$ cat src/rtl/audio_pkg.sv
// Shared definitions for the audio sample pacer: FSM encoding, counter width and
// accumulator sizing helper.
package audio_pkg;

  localparam int unsigned UNDERRUN_CNT_W = 16;

  typedef logic [1:0] pacer_state_t;

  localparam pacer_state_t ST_IDLE  = 2'd0;
  localparam pacer_state_t ST_PRIME = 2'd1;
  localparam pacer_state_t ST_RUN   = 2'd2;

  // acc never exceeds CLK_HZ + RATE_HZ - 1 before the wrap is applied
  function automatic int unsigned acc_width(input int unsigned clk_hz,
                                            input int unsigned rate_hz);
    return $clog2(clk_hz + rate_hz);
  endfunction

endpackage

$ cat src/rtl/sample_fifo.sv
// Single-clock FIFO with wrap-bit pointers; flush empties it in one cycle and wins over
// push/pop.
module sample_fifo #(
  parameter int unsigned DEPTH = 4,
  parameter int unsigned DW    = 48
) (
  input  logic                     i_clk,
  input  logic                     i_rst,
  input  logic                     i_flush,
  input  logic                     i_push,
  input  logic                     i_pop,
  input  logic [DW-1:0]            i_wdata,
  output logic [DW-1:0]            o_rdata,
  output logic                     o_full,
  output logic                     o_empty,
  output logic [$clog2(DEPTH):0]   o_level
);

  localparam int unsigned AW = $clog2(DEPTH);

  logic [AW:0]   r_wptr;
  logic [AW:0]   r_rptr;
  logic [DW-1:0] r_mem [DEPTH];
  logic          w_do_push;
  logic          w_do_pop;

  assign w_do_push = i_push && !o_full && !i_flush;
  assign w_do_pop  = i_pop && !o_empty && !i_flush;

  always_ff @(posedge i_clk or posedge i_rst) begin
    if (i_rst) begin
      r_wptr <= '0;
      r_rptr <= '0;
    end else if (i_flush) begin
      r_wptr <= '0;
      r_rptr <= '0;
    end else begin
      if (w_do_push) r_wptr <= r_wptr + 1'b1;
      if (w_do_pop)  r_rptr <= r_rptr + 1'b1;
    end
  end

  always_ff @(posedge i_clk) begin
    if (w_do_push) r_mem[r_wptr[AW-1:0]] <= i_wdata;
  end

  assign o_rdata = r_mem[r_rptr[AW-1:0]];
  assign o_empty = (r_wptr == r_rptr);
  assign o_full  = (r_wptr[AW] != r_rptr[AW]) && (r_wptr[AW-1:0] == r_rptr[AW-1:0]);
  assign o_level = r_wptr - r_rptr;

endmodule

$ cat src/rtl/audio_sample_pacer.sv
// Paces buffered stereo samples out at RATE_HZ using a fractional accumulator and drives a
// registered audio clock suitable for a BUFG.
module audio_sample_pacer
  import audio_pkg::*;
#(
  parameter int unsigned CLK_HZ        = 30_000_000,
  parameter int unsigned RATE_HZ       = 48000,
  parameter int unsigned WIDTH         = 24,
  parameter int unsigned DEPTH         = 4,
  parameter int unsigned PRIME_LEVEL   = 2,
  parameter int unsigned UNDERRUN_ZERO = 0
) (
  input  logic                      clk30,
  input  logic                      reset,
  input  logic                      enable,
  input  logic                      in_valid,
  output logic                      in_ready,
  input  logic [WIDTH-1:0]          in_left,
  input  logic [WIDTH-1:0]          in_right,
  output logic [WIDTH-1:0]          audioL,
  output logic [WIDTH-1:0]          audioR,
  output logic                      sample_tick,
  output logic                      audio_clk,
  output logic                      running,
  output logic [UNDERRUN_CNT_W-1:0] underrun_count
);

  localparam int unsigned ACC_W = acc_width(CLK_HZ, RATE_HZ);
  localparam int unsigned LVL_W = $clog2(DEPTH) + 1;

  localparam logic [ACC_W-1:0] RATE_V = ACC_W'(RATE_HZ);
  localparam logic [ACC_W-1:0] CLK_V  = ACC_W'(CLK_HZ);
  localparam logic [ACC_W-1:0] HALF_V = ACC_W'(CLK_HZ / 2);

  pacer_state_t              r_state;
  pacer_state_t              w_state_d;
  logic [ACC_W-1:0]          r_acc;
  logic [ACC_W-1:0]          w_acc_next;
  logic [ACC_W-1:0]          w_acc_wrap;
  logic [ACC_W-1:0]          w_acc_d;
  logic                      w_run_active;
  logic                      w_tick;
  logic                      w_aclk_d;
  logic                      w_push;
  logic                      w_pop;
  logic                      w_flush;
  logic                      w_full;
  logic                      w_empty;
  logic [LVL_W-1:0]          w_level;
  logic [LVL_W-1:0]          w_level_d;
  logic                      w_rdy_d;
  logic [2*WIDTH-1:0]        w_head;
  logic                      r_in_ready;
  logic                      r_tick;
  logic                      r_aclk;
  logic [WIDTH-1:0]          r_left;
  logic [WIDTH-1:0]          r_right;
  logic [UNDERRUN_CNT_W-1:0] r_ucnt;

  always_comb begin
    w_state_d = r_state;
    case (r_state)
      ST_IDLE:  if (enable) w_state_d = ST_PRIME;
      ST_PRIME: begin
        if (!enable)                               w_state_d = ST_IDLE;
        else if (w_level >= LVL_W'(PRIME_LEVEL))   w_state_d = ST_RUN;
      end
      ST_RUN:   if (!enable) w_state_d = ST_IDLE;
      default:  w_state_d = ST_IDLE;
    endcase
  end

  // A dropping enable suppresses the tick on the same edge it takes effect.
  always_comb begin
    w_run_active = (r_state == ST_RUN) && enable;
    w_acc_next   = r_acc + RATE_V;
    w_tick       = w_run_active && (w_acc_next >= CLK_V);
    w_acc_wrap   = w_tick ? (w_acc_next - CLK_V) : w_acc_next;
    w_acc_d      = w_run_active ? w_acc_wrap : '0;
    w_aclk_d     = w_run_active && (w_acc_wrap < HALF_V);
  end

  always_comb begin
    w_flush   = (w_state_d == ST_IDLE);
    w_push    = in_valid && r_in_ready && !w_full;
    w_pop     = w_tick && !w_empty;
    w_level_d = w_flush ? '0 : (w_level + LVL_W'(w_push) - LVL_W'(w_pop));
    w_rdy_d   = (w_state_d != ST_IDLE) && (w_level_d != LVL_W'(DEPTH));
  end

  sample_fifo #(
    .DEPTH (DEPTH),
    .DW    (2 * WIDTH)
  ) u_fifo (
    .i_clk   (clk30),
    .i_rst   (reset),
    .i_flush (w_flush),
    .i_push  (w_push),
    .i_pop   (w_pop),
    .i_wdata ({in_left, in_right}),
    .o_rdata (w_head),
    .o_full  (w_full),
    .o_empty (w_empty),
    .o_level (w_level)
  );

  always_ff @(posedge clk30 or posedge reset) begin
    if (reset) begin
      r_state    <= ST_IDLE;
      r_acc      <= '0;
      r_in_ready <= 1'b0;
      r_tick     <= 1'b0;
      r_aclk     <= 1'b0;
      r_left     <= '0;
      r_right    <= '0;
      r_ucnt     <= '0;
    end else begin
      r_state    <= w_state_d;
      r_acc      <= w_acc_d;
      r_in_ready <= w_rdy_d;
      r_tick     <= w_tick;
      r_aclk     <= w_aclk_d;
      if (w_state_d == ST_IDLE) begin
        r_left  <= '0;
        r_right <= '0;
      end else if (w_pop) begin
        {r_left, r_right} <= w_head;
      end else if (w_tick && (UNDERRUN_ZERO != 0)) begin
        r_left  <= '0;
        r_right <= '0;
      end
      if (w_tick && w_empty && (r_ucnt != '1)) r_ucnt <= r_ucnt + 1'b1;
    end
  end

  assign in_ready       = r_in_ready;
  assign audioL         = r_left;
  assign audioR         = r_right;
  assign sample_tick    = r_tick;
  assign audio_clk      = r_aclk;
  assign running        = (r_state == ST_RUN);
  assign underrun_count = r_ucnt;

endmodule

$ cat config.mk
export PLATFORM = ihp-sg13g2
export DESIGN_NAME = audio_sample_pacer
export DESIGN_NICKNAME = d
export VERILOG_FILES = /design/src/rtl/audio_pkg.sv /design/src/rtl/sample_fifo.sv /design/src/rtl/audio_sample_pacer.sv
export SDC_FILE = /design/constraint.sdc
export NUM_CORES = 1
export LEC_CHECK = 0
export ABC_AREA = 1
export BUFFER_PORTS_ARGS = -buffer_cell sg13g2_buf_4
export CAP_MARGIN = 20
export CORE_MARGIN = 17
export CORE_UTILIZATION = 59
export DETAILED_ROUTE_END_ITERATION = 10
export PLACE_DENSITY_LB_ADDON = 0.1
export SYNTH_ARGS = -nofsm -noshare
export SYNTH_HDL_FRONTEND = slang
export SYNTH_SLANG_ARGS = --single-unit
$ cat constraint.sdc
create_clock -name clk30 -period 2.34 [get_ports clk30]
set_input_delay 0.234 -clock clk30 [delete_from_list [all_inputs] [get_ports clk30]]
set_output_delay 0.234 -clock clk30 [all_outputs]
set_load 0.005 [all_outputs]
==> flow_results.org, run 1 <==
** Synthesis
- Number of warnings issued by yosys :: 1
- In the synthesized netlist, the number of instances is roughly 1300.
- Post-Synthesis Mean Instance Area :: roughly 17 um^2
- Cell variety after synth :: 30
- Of all cell types, the one taking the most synthesized area is dfrbpq_1.
- The synthesized design devotes to its leading area cell type 60.0% of total area.
- Part of the Yosys area used for sequential elements :: 60.0%
- Post-Syn Area :: about 0.023 mm^2
- By instance count, the leading cell after synthesis is dfrbpq_1.
- Cell types with the highest counts after synthesis :: dfrbpq_1, o21ai_1, nand2_1, nand2b_1, inv_1
- After synthesis the netlist holds a flip-flop and latch count of ~290.
- Synth top area cells :: dfrbpq_1, o21ai_1, nand2_1
- Top_reg_cell synth :: dfrbpq_1

** Flow run
- Max Cap Violations :: 0

** Timing
- # setup viols final :: 0
- The final count of pins violating max slew came to 0.
- In the finished design, the share of the clock period the worst path needs comes to approximately 93%.
- The smallest clock period supported by the final layout is computed as 2.18 ns.
- Setup Skew :: around 0.0045 ns
- Static timing analysis puts the maximum clock frequency at 459 MHz.
- Final-report hold violation count :: 0
- For the final routed database, the setup TNS stands at 0 ns.
- The number of max-fanout violations in the final report was 0.
- Tightest Pin Transition :: between 0.3 and 0.4 ns
- The worst pin sits at a relative slew slack of 85.2%.

** Power
- Overall power :: between 10 and 15 mW
- For this design the ratio of total power to cell area is roughly 440 mW/mm^2.
- Fraction of power consumed by sequential logic :: between 50 and 60%
- For this design the static power due to leakage is around 820 nW.
- Clock share of power :: 32.9%
- Switching power total :: 2.04 mW
- Cell internal power was estimated by the tool at 10.7 mW.
- Of the total power, combinational logic draws 7.1%.
- VDD IR max :: around 0.0078 V
- In this run switching power makes up between 10% and 20% of total power.

** Run status
- The flow ran to the end, and the final reports show no timing, DRC or antenna violations.

** Layout
- The layout has approximately 1700 filler cells.
- The post-route netlist has about an eighth of its cells at a drive strength greater than 1.
- Finished Cell Area :: slightly below 0.03 mm^2
- Nets :: about 1800
- From synthesis to final layout, the design area changed by 24.7%.
- 0 antenna diodes ended up in the layout.

** Floorplan
- Total die area :: approximately 0.054 mm^2
- The core region is 0.0390 mm^2.
- Starting density of the core :: between 50% and 60%
- Number of cell rows :: 52
- Number of top-level design ports :: between 100 and 150
- In this run the horizontal extent of the chip is roughly 230 um.
- Taps Inserted :: 0
- Die H :: about 230 um

** Clocking
- Buffer type at the clock tree root :: buf_8
- Number of sinks on the clock net :: 285
- CTS hold repair buffers :: 0
- Clock tree from TritonCTS :: built
- Clock buffer count from CTS :: 45
- Clock Latency Late Sink :: ~0.3 ns
- CTS built an H-tree with a depth of 3.
- The longest clock path from root to sink contains 3 buffers.
- Clock-pin slew was measured on the worst setup and hold paths at roughly 0.030 ns.

** Route
- DR WL Metal3 :: between 15000 and 20000 um
- Wires add up to 42800 um.
- Remaining DRCs :: 0
- In the detailed route, the total length drawn on Metal4 is 832 um.
- After detailed routing, the average wire length per cell comes to 24.2 um.
- DRC marker count from the first detailed-route iteration :: ~590
- The final route contains a little over 10000 vias.
- Before antenna repair, the detailed router went through 5 iterations.
- The detail route stage leaves a number of antenna-violating nets equal to 0.
- In this run the top signal layer used is Metal4.
- After detailed routing, the number of vias per cell comes to about 5.7.
- For this block, wires on Metal2 add up to roughly 23000 um.

** Critical path
- Data arrives at the worst endpoint at 2.35 ns.
- Worst path buffer plus inverter count :: 2
- Cell family with the largest share of critical-path delay :: simple AND/OR/NAND/NOR gates
- In this run the critical register-to-register path is captured at audio_clk$_DFF_PP0_.
- Crit path largest cell delay :: 0.20 ns
- Worst reg-to-reg path cell count :: 21
- The critical path ends at audio_clk$_DFF_PP0_.
- Setup slack, reg-to-reg :: ~0.16 ns
- First element of the critical path :: r_acc[12]$_DFF_PP0_
- Worst-path cell chain :: nor3_1, nand2_2, xnor2_1, nor3_1, a21oi_2, nand2_2, nand2_1, nand2_1, nor2_1, nor2b_1, nand3_1, buf_4, buf_2, o21ai_1, nand3b_1, nor2_1, nand2_1, nand2_2, nand2_2, nand2_1, a21oi_2
- In this run the number of cells on the critical path is 21.
- Along the worst path, the maximum fanout reaches 6.
- Among all stages on the critical path, the largest delay is contributed by dfrbpq_1.
- The critical path is of the register to register type.
- Data on the critical path is required at its endpoint by around 2.5 ns.
- Worst setup SP type :: register
- Setup crit end kind :: register
- Reg2reg start :: r_acc[12]$_DFF_PP0_

** Global routing
- The initial antenna violation count was 0.
- The first global-routing pass estimated between 60000 and 70000 um of wire.
- Number of global-route vias before repair :: between 10000 and 15000
- Maximum number of pins on one net before global-route repair :: 9
- Global routing used about a tenth of the available tracks.
- After global routing the overflow that remains totals 0.

** Place
- Number of buffer cells added on primary ports :: ~120
- Final HPWL DP :: ~33000 um
- RePlAce Congestion :: between 0.4 and 0.5
- Post-Place Cell Area :: approximately 0.027 mm^2

** Hold path
- The min-delay analysis places its worst path in the category primary input to register.
stage by stage:
step	cells	hold WS [ns]	setup WS, ns	util (%)
floorplan	1524	0.266	0.293	-
global placement	1707	0.275	0.171	68.9
detailed placement	1707	0.279	0.0495	68.9
CTS	1757	0.0864	0.0525	74.1
global route	1768	0.0776	-0.0208	74.5
finish	1768	0.107	0.163	74.5
timing repair:
item / 4_1_cts / 5_1_grt
setup buffers: 0 / 11
setup endpoints to repair: 0 / 57
resized for setup: 0 / 15
cells in the final DEF, fill, tap and decap left out, drive strengths merged:
cell | synthesis | routed
xor2 | 7 | 7
nand4 | 4 | 4
and2 | 5 | 5
nor2 | 35 | 35
inv | 84 | 84
nand3b | 1 | 1
nand3 | 61 | 61
a21oi | 19 | 19
buf | 91 | 335
dfrbpq | 285 | 285
a221oi | 48 | 48
a21o | 2 | 2
o21ai | 252 | 252
tiehi | 1 | 192
and3 | 53 | 53
nand2b | 97 | 97
nor2b | 11 | 11
xnor2 | 21 | 21
nand2 | 249 | 249
nor3 | 7 | 7
flip-flops by register name, summed over array words and instances (netlist names):
| register | flops |
|---|---|
| audioL | 24 |
| audioR | 24 |
| audio_clk | 1 |
| in_ready | 1 |
| r_acc | 18 |
| r_state | 2 |
| sample_tick | 1 |
| u_fifo.r_mem | 192 |
| u_fifo.r_rptr | 3 |
| u_fifo.r_wptr | 3 |
| underrun_count | 16 |
logic make-up (layout without fill, tap and decap cells):
| logic type | count (synthesis) | after routing | synth area share [%] |
|---|---|---|---|
| simple gates | 523 | 523 | 19.4 |
| compound gates | 321 | 321 | 13.7 |
| flops | 285 | 285 | 60.0 |
| buf+inv | 175 | 419 | 5.13 |
| xor+xnor | 28 | 28 | 1.75 |
| other cells | 1 | 192 | 0.0312 |
layer usage:
layer	GRT usage (%)	up-vias
Metal1	-	5382
Metal2	26.0	4571
Metal3	16.7	168
Metal4	0.0804	0
Metal5	0	-
worst register-to-register path, delay by kind of cell (launching register included):
kind | cells | stage delay [ns]
buffers and inverters | 2 | 0.20
XOR/XNOR | 1 | 0.13
flip-flops | 1 | 0.20
AND/OR/NAND/NOR | 15 | 1.28
AO/OA/AOI/OAI | 3 | 0.24
final cells by class:
class	count	area [um^2]	share of cell area (%)
clock buffer	50	2050	7.07
inverter	84	468	1.61
multi-input combinational	872	8120	28.0
sequential	285	14000	48.1
tie	192	1390	4.80
timing repair buffer	285	3020	10.4
how the worst min path moves through the flow:
| stage | slack [ns] | from | end | cells past startpoint |
|---|---|---|---|---|
| 2_1_floorplan | 0.27 | u_fifo.r_mem[0][0]$_DFFE_PP_ | u_fifo.r_mem[0][0]$_DFFE_PP_ | 2 |
| 3_3_place_gp | 0.27 | u_fifo.r_mem[0][19]$_DFFE_PP_ | u_fifo.r_mem[0][19]$_DFFE_PP_ | 2 |
| 3_5_place_dp | 0.28 | u_fifo.r_mem[1][12]$_DFFE_PP_ | u_fifo.r_mem[1][12]$_DFFE_PP_ | 2 |
| 4_1_cts | 0.09 | enable | r_state[0]$_DFF_PP0_ | 2 |
| 5_1_grt | 0.08 | enable | r_state[0]$_DFF_PP0_ | 2 |
| 6_report | 0.11 | enable | r_state[0]$_DFF_PP0_ | 2 |
power groups by stage:
stage | Clock [mW] | Combinational [mW] | Sequential, mW
floorplan | 0 | 0.673 | 7.60
global placement | 0 | 0.853 | 7.64
detailed placement | 0 | 0.884 | 7.66
CTS | 4.22 | 0.897 | 7.61
global route | 4.40 | 1.02 | 7.65
finish | 4.19 | 0.904 | 7.62
Power figures use the tool's default switching activity.
==> run 2, diff against run 1 <==
Settings changed: CORE_UTILIZATION 59 to 45.
==> run 2 against run 1 <==
Effect of this change:
- clock power about the same
- power about the same
- non-clock buffer count grew 3
- final cell count up 0.17%
- wire length is 0.86% higher
- hold slack got worse by 0.0036 ns
- die area is 26% higher
- combinational power fell by 2%
- final area shrank 0.11%
- critical endpoint unchanged
- largest cell class unchanged
==> flow_results.org, run 2 (same netlist as run 1, synthesis figures left out) <==
** Global routing
- The maximum number of pins on one net before global-route repair is 9 (unchanged).
- The first-pass GRT wire length is 67900 um (-0.71%).
- Number of global-route vias before repair :: 10400 (-0.67%)
- Total Routing Usage GR :: 8.24% (-2.2 points)
- The remaining global-route overflow is 0 (unchanged).
- Number of antenna violations at the first check in global routing :: 0 (unchanged)

** Clocking
- Clock-pin slew on the worst setup and hold paths :: 0.03 ns (about the same)
- The root buffer cell chosen for the clock tree is buf_8.
- The total CTS buffers was 45 (unchanged).
- Number of sinks on the clock net :: 285 (unchanged)
- Maximum buffer depth of the clock tree :: 3 (unchanged)
- The insertion delay of the later-clocked pin in the worst-skew pair is 0.31 ns (about the same).
- The cts-stage hold buffer count was 0 (unchanged).
- The total number of H-tree levels is 3 (unchanged).
- Clock tree from TritonCTS :: built

** Place
- Worst setup slack before clock tree synthesis :: 0.136 ns (+0.0865 ns)
- The number of instances in the placed design came to 1718 (+0.64%).
- Final HPWL DP :: 33300 um (+1.9%)
- Number of buffer cells added on primary ports :: 119 (unchanged)
- The final estimated routing congestion in global placement is 0.486 (-0.33%).

** Timing
- The final worst hold slack was 0.104 ns (-0.00358 ns).
- Final-layout setup total negative slack :: 0 ns (unchanged)
- The final worst-path cycle share came to 92.5% (-0.49 points).
- The slew at the pin closest to its max-slew limit was 0.331 ns (-0.0414 ns).
- Final critical delay including setup and external delays :: 2.17 ns (-0.0115 ns)
- Max-Slew Margin vs Limit :: 86.8% (+1.7 points)
- The number of max-fanout violations in the final report came to 0 (unchanged).
- The setup violation total in the final timing report was 0 (unchanged).
- Post-layout worst setup margin :: 0.174 ns (+0.0115 ns)
- The number of hold violations in the final report came to 0 (unchanged).
- Max Fclk :: 462 MHz (+0.53%)
- Setup Skew :: 0.00566 ns (+0.00112 ns)
- Pins Over Slew Limit :: 0 (unchanged)

** Power
- Leakage Power :: 1520 nW (+86%)
- The highest ir drop seen on vdd was 0.0137 V (+75%).
- Power per unit of standard cell area :: 438 mW/mm^2 (about the same)

** Floorplan
- The core box area is 0.0506 mm^2 (+30%).
- The starting density of the core came to 46.0% (-14 points).
- The number of tap cells inserted is 0 (unchanged).
- The row count is 59 (+13%).
- The die outline height was 261 um (+12%).
- Number of top-level design ports :: 120 (unchanged)
- Total die area :: 0.0683 mm^2 (+26%)
- Die width :: 261 um (+12%)

** Route
- WL/cell :: 24.4 um (+0.69%)
- The number of remaining DRC errors was 0 (unchanged).
- Total length of routed wires :: 43200 um (+0.86%)
- Detailed-routing wirelength on Metal2 :: 22100 um (-4.4%)
- Detail-routed via count per cell :: 5.56 (-2.9%)
- The first-pass iteration count of the detailed router was 4 (-1).
- Routed wl Metal4 :: 681 um (-18%)
- The Metal3 wire length was 20500 um (+8.1%).
- The first-iteration detailed-routing DRC count was 410 (-30%).
- DRT antenna net count :: 0 (unchanged)
- The number of vias in the routed layout is 9842 (-2.8%).

** Critical path
- The critical path required time was 2.52 ns (about the same).
- First element of the critical path :: r_acc[9]$_DFF_PP0_
- Setup slack, reg-to-reg :: 0.17 ns (about the same)
- The worst register-to-register path begins at r_acc[9]$_DFF_PP0_.
- The highest fanout seen on the critical path is 8 (+2).
- Critical path class :: register to register
- The worst setup path is launched from a register.
- STA classifies the critical path endpoint as a register.
- Arrival time worst endpoint :: 2.35 ns (about the same)

** Layout
- Leading cell types in the layout, fill and taps excluded :: dfrbpq_1, o21ai_1, nand2_1, tiehi, buf_1
- Final standard cell count with taps included and fillers excluded :: 1771 (+0.17%)
- Area added between synthesis and finish :: 24.6%
- The fraction of the core area covered by cells at the end of the flow is 57.2% (-17 points).
- Fraction of final layout cells sized beyond drive strength 1 :: 11.8% (-0.81 points)
- Flip-flop count of the largest register, all copies and words added :: 192 (unchanged)
- The antenna cell count was 0 (unchanged).
- The library cell used most frequently in the layout, excluding fill and tap cells, is dfrbpq_1.
- The count of nets after finishing came to 1820 (+0.17%).

** Flow run
- The max-capacitance violation count was 0 (unchanged).

** Hold path
- In this run the most critical hold path is launched from enable.
- The worst hold path belongs to the class primary input to register.

** Run status
- Run status :: finished clean
run 2: metal layers:
| metal | vias up | global-route usage (%) | share of wire (%) |
|---|---|---|---|
| Metal1 | 5375 | - | - |
| Metal2 | 4370 | 19.1 | 51 |
| Metal3 | 97 | 14.3 | 47 |
| Metal4 | 0 | 0.0692 | 1.6 |
| Metal5 | - | 0 | 0 |
run 2: final timing paths:
path                                                 endpoint  cells after the start
worst max-delay path                      audio_clk$_DFF_PP0_                     26
worst min-delay path                     r_state[0]$_DFF_PP0_                      2
worst max register to register            audio_clk$_DFF_PP0_                     26
worst min register to register  u_fifo.r_mem[0][17]$_DFFE_PP_                      2
max in group asynchronous       underrun_count[9]$_DFFE_PP0P_                      5
min in group asynchronous                 r_acc[12]$_DFF_PP0_                      2
run 2: repair_timing:
action | in CTS | in global routing
resized for setup | 0 | 3
hold endpoints to repair | 0 | 0
setup endpoints to repair | 0 | 18
setup buffers | 0 | 3
run 2: power breakdown:
part	internal, mW	switching (mW)
clock	2.79	1.43
sequential	7.42	0.183
combinational	0.460	0.425
total	10.7	2.04
run 2: cell type report:
cell class | instances | area [um^2]
inverter | 84 | 464
fill | 2740 | 21600
multi-input combinational | 872 | 8110
clock buffer | 50 | 2050
sequential | 285 | 14000
timing repair buffer | 288 | 3000
tie | 192 | 1390
run 2: stage by stage:
stage | area [um^2] | power (mW)
floorplan | 24700 | 8.27
global placement | 26900 | 8.51
detailed placement | 26900 | 8.53
CTS | 29000 | 12.8
global route | 29000 | 13.1
finish | 29000 | 12.7
run 2: worst max-delay path, stage by stage, from the launching register on:
cell and delay, ns:
dfrbpq_1 0.19, nor2_1 0.06, nand2_2 0.04, nand2_2 0.06, nand2_2 0.05, nand2_2 0.07, nand2_2 0.06, nand3_1 0.16
buf_1 0.11, a21oi_1 0.11, nand2_2 0.08, nand2_1 0.05, nand2_1 0.07, nor2_1 0.06, nor2b_1 0.05, nand3_1 0.04
buf_4 0.13, buf_2 0.10, nand3_1 0.11, nand2_1 0.05, nand2_1 0.08, nand3_1 0.06, nand2_1 0.07, nand2_2 0.04
nand2_2 0.04, nand2_1 0.04, a21oi_2 0.05
==> run 3, diff against run 2 <==
Settings changed: HOLD_SLACK_MARGIN set to 0.02.
Clock period 2.34 ns to 2.18 ns, I/O delays scaled along.
==> run 3 against run 2 <==
Effect of this change:
- combinational power up 8.6%
- worst setup slack worse by 0.12 ns
- wire length up 0.36%
- final area up 2.2%
- global-route usage about the same
- clock-buffer cell count unchanged
- critical path type unchanged
- largest cell class unchanged
- largest power group unchanged
- highest routed layer unchanged
==> flow_results.org, run 3 (same netlist as run 1, synthesis figures left out) <==
** Run status
- The run finished with clean final reports.

** Floorplan
- Total die area :: 0.0683 mm^2 (unchanged)
- Number of top-level design ports :: 120 (unchanged)
- Starting density of the core :: 46.0% (unchanged)
- The core box area is 0.0506 mm^2 (unchanged).
- Taps Inserted :: 0 (unchanged)
- Die width :: 261 um (unchanged)
- Number of cell rows :: 59 (unchanged)
- The die outline height is 261 um (unchanged).

** Critical path
- The critical path required time came to 2.37 ns (-0.15 ns).
- The largest stage delay on the critical path was 0.19 ns (about the same).
- Critical path class :: register to register
- STA classifies the critical path endpoint as a register.
- On the critical path, the stage with the largest delay is an instance of dfrbpq_2.
- Worst reg-to-reg path cell count :: 27 (+3.8%)
- The data arrival time at the worst-slack endpoint is 2.31 ns (-0.04 ns).
- Most frequent cell on the critical path :: nand2_2
- The highest fanout seen on the critical path was 5 (-3).
- Worst setup SP type :: register

** Layout
- The area occupied by multi-input gates is 0.00818 mm^2 (+0.83%).
- Finished Cell Area :: 0.0296 mm^2 (+2.2%)
- Nets :: 1861 (+2.3%)
- Antenna Diode Count :: 0 (unchanged)
- Final standard cell count with taps included and fillers excluded :: 1812 (+2.3%)
- Leading cell types in the layout, fill and taps excluded :: dfrbpq_1, o21ai_1, nand2_1, tiehi, buf_1
- The total of fill cells in the finished design is 2688 (-1.9%).
- The flip-flop count of the largest register, all copies and words added came to 192 (unchanged).
- Most common library cell in the layout ignoring fill and taps :: dfrbpq_1
- The storage element area is 0.0140 mm^2 (about the same).
- The share of layout cells above drive strength 1 was 14.3% (+2.5 points).
- Area added between synthesis and finish :: 27.3%

** Timing
- Setup Skew :: 0.00709 ns (+0.00143 ns)
- Tightest Pin Transition :: 0.410 ns (+0.0794 ns)
- The maximum clock frequency is 470 MHz (+1.7%).
- Final critical delay including setup and external delays :: 2.13 ns (-0.0370 ns)
- The setup violation total in the final timing report came to 0 (unchanged).
- Setup repair after global routing missed its margin :: yes
- Post-layout worst setup margin :: 0.0513 ns (-0.123 ns)
- The remaining max-slew budget at the tightest pin came to 83.6% (-3.2 points).
- The number of max-fanout violations in the final report was 0 (unchanged).
- The final worst-path cycle share was 97.6% (+5.1 points).
- Final-report hold violation count :: 0 (unchanged)
- The final count of pins violating max slew came to 0 (unchanged).
- The final worst hold slack is 0.0868 ns (-0.0170 ns).

** Route
- The number of remaining DRC errors came to 0 (unchanged).
- DRT Pass-1 Iters :: 4 (unchanged)
- DRC marker count from the first detailed-route iteration :: 338 (-18%)
- Via count :: 10100 (+2.2%)
- DR WL Metal3 :: 20000 um (-2.3%)
- Total length of routed wires :: 43400 um (+0.36%)
- The remaining number of nets flagged by the antenna check after routing was 0 (unchanged).
- The Metal4 wire length came to 775 um (+14%).
- Detailed-routing wirelength on Metal2 :: 22600 um (+2.4%)
- The average wire per standard cell came to 23.9 um (-1.9%).
- Detail-routed via count per cell :: 5.55 (about the same)

** Global routing
- Total Routing Usage GR :: 8.28% (+0.033 points)
- Number of antenna violations at the first check in global routing :: 0 (unchanged)
- First-pass GRT wire length :: 68300 um (+0.57%)
- The remaining global-route overflow is 0 (unchanged).
- Maximum number of pins on one net before global-route repair :: 9 (unchanged)
- Number of global-route vias before repair :: 10600 (+2.0%)

** Clocking
- The total CTS buffers came to 45 (unchanged).
- CTS hold repair buffers :: 0 (unchanged)
- Buffer type at the clock tree root :: buf_8
- TritonCTS built the clock tree.
- Maximum buffer depth of the clock tree :: 3 (unchanged)
- The insertion delay of the later-clocked pin in the worst-skew pair was 0.31 ns (about the same).
- The total number of H-tree levels was 3 (unchanged).
- The CTS sink count is 285 (unchanged).
- The clock slew seen by the registers of the worst setup and hold paths is 0.03 ns (about the same).

** Flow run
- The max-capacitance violation count was 0 (unchanged).

** Place
- Post-Place Cell Area :: 0.0272 mm^2 (+0.96%)
- Number of buffer cells added on primary ports :: 119 (unchanged)
- Number of cells after detailed placement :: 1738 (+1.2%)
- The half-perimeter wire length of the detailed placement result came to 33200 um (-0.45%).
- The setup slack after placement is 0.0404 ns (-0.0955 ns).
- The final estimated routing congestion in global placement was 0.489 (+0.51%).

** Power
- The portion of total power attributed to the clock network is 33.2% (about the same).
- The sequential fraction of design power came to 59.8% (about the same).
- Switching part of the total :: 16.0% (about the same)
- The power spent charging and discharging nets is 2.19 mW (+7.4%).
- The total chip power was 13.6 mW (+7.4%).
- Leakage Power :: 1500 nW (-1.4%)
- The highest ir drop seen on vdd was 0.0182 V (+32%).
- Combinational cell fraction of total power :: 7.0% (about the same)
- Internal power :: 11.5 mW (+7.4%)
- The power density normalized to cell area was 461 mW/mm^2 (+5.1%).

** Hold path
- Depth of the worst hold-timing path :: 2 (unchanged)
- The min-delay analysis places its worst path in the category primary input to register.
==> run 3: per-layer routing <==
layer	global-route usage, %	up-vias	share of wire (%)
Metal5	0	-	0
Metal4	0.0755	0	1.8
Metal3	14.3	113	46
Metal2	19.2	4471	52
Metal1	-	5479	-
==> run 3: cell type report <==
type                       instances  area share [%]
sequential                       285            47.2
multi-input combinational        872            27.6
inverter                          84            1.59
clock buffer                      50            6.92
tie                              192            4.71
timing repair buffer             329            12.0
==> run 3: through the flow <==
step | util (%) | setup TNS [ns]
detailed placement | 53.6 | 0
finish | 58.5 | 0
global placement | 53.6 | 0
floorplan | - | 0
global route | 58.5 | -1.70
CTS | 57.7 | 0
==> run 3: repair_timing <==
item | CTS | global route
setup buffers | 0 | 24
endpoints found under the setup margin | 0 | 60
gates resized for setup | 0 | 47
==> run 3: power by group through the flow <==
stage | combinational, mW | clock (mW) | sequential (mW)
after detailed placement | 0.956 | 0 | 8.21
after global routing | 1.09 | 4.77 | 8.20
after global placement | 0.937 | 0 | 8.20
final | 0.962 | 4.53 | 8.15
after CTS | 0.962 | 4.58 | 8.16
after floorplan | 0.722 | 0 | 8.16
==> run 3: path summary, 6_finish.rpt <==
check                                                from                              to  slack, ns
min reg2reg                underrun_count[14]$_DFFE_PP0P_  underrun_count[14]$_DFFE_PP0P_       0.28
min in group asynchronous                           reset             r_acc[11]$_DFF_PP0_       0.31
min                                                enable            r_state[0]$_DFF_PP0_       0.09
max reg2reg                            r_acc[9]$_DFF_PP0_             audio_clk$_DFF_PP0_       0.05
max                                    r_acc[9]$_DFF_PP0_             audio_clk$_DFF_PP0_       0.05
max in group asynchronous                           reset          audioL[16]$_DFFE_PP0P_       1.30
==> run 3: critical path, delay by kind of cell (launching register included) <==
family / cells / cell delay (ns)
AND/OR/NAND/NOR: 21 / 1.32
AO/OA/AOI/OAI: 1 / 0.05
flip-flops: 1 / 0.19
buffers and inverters: 5 / 0.46
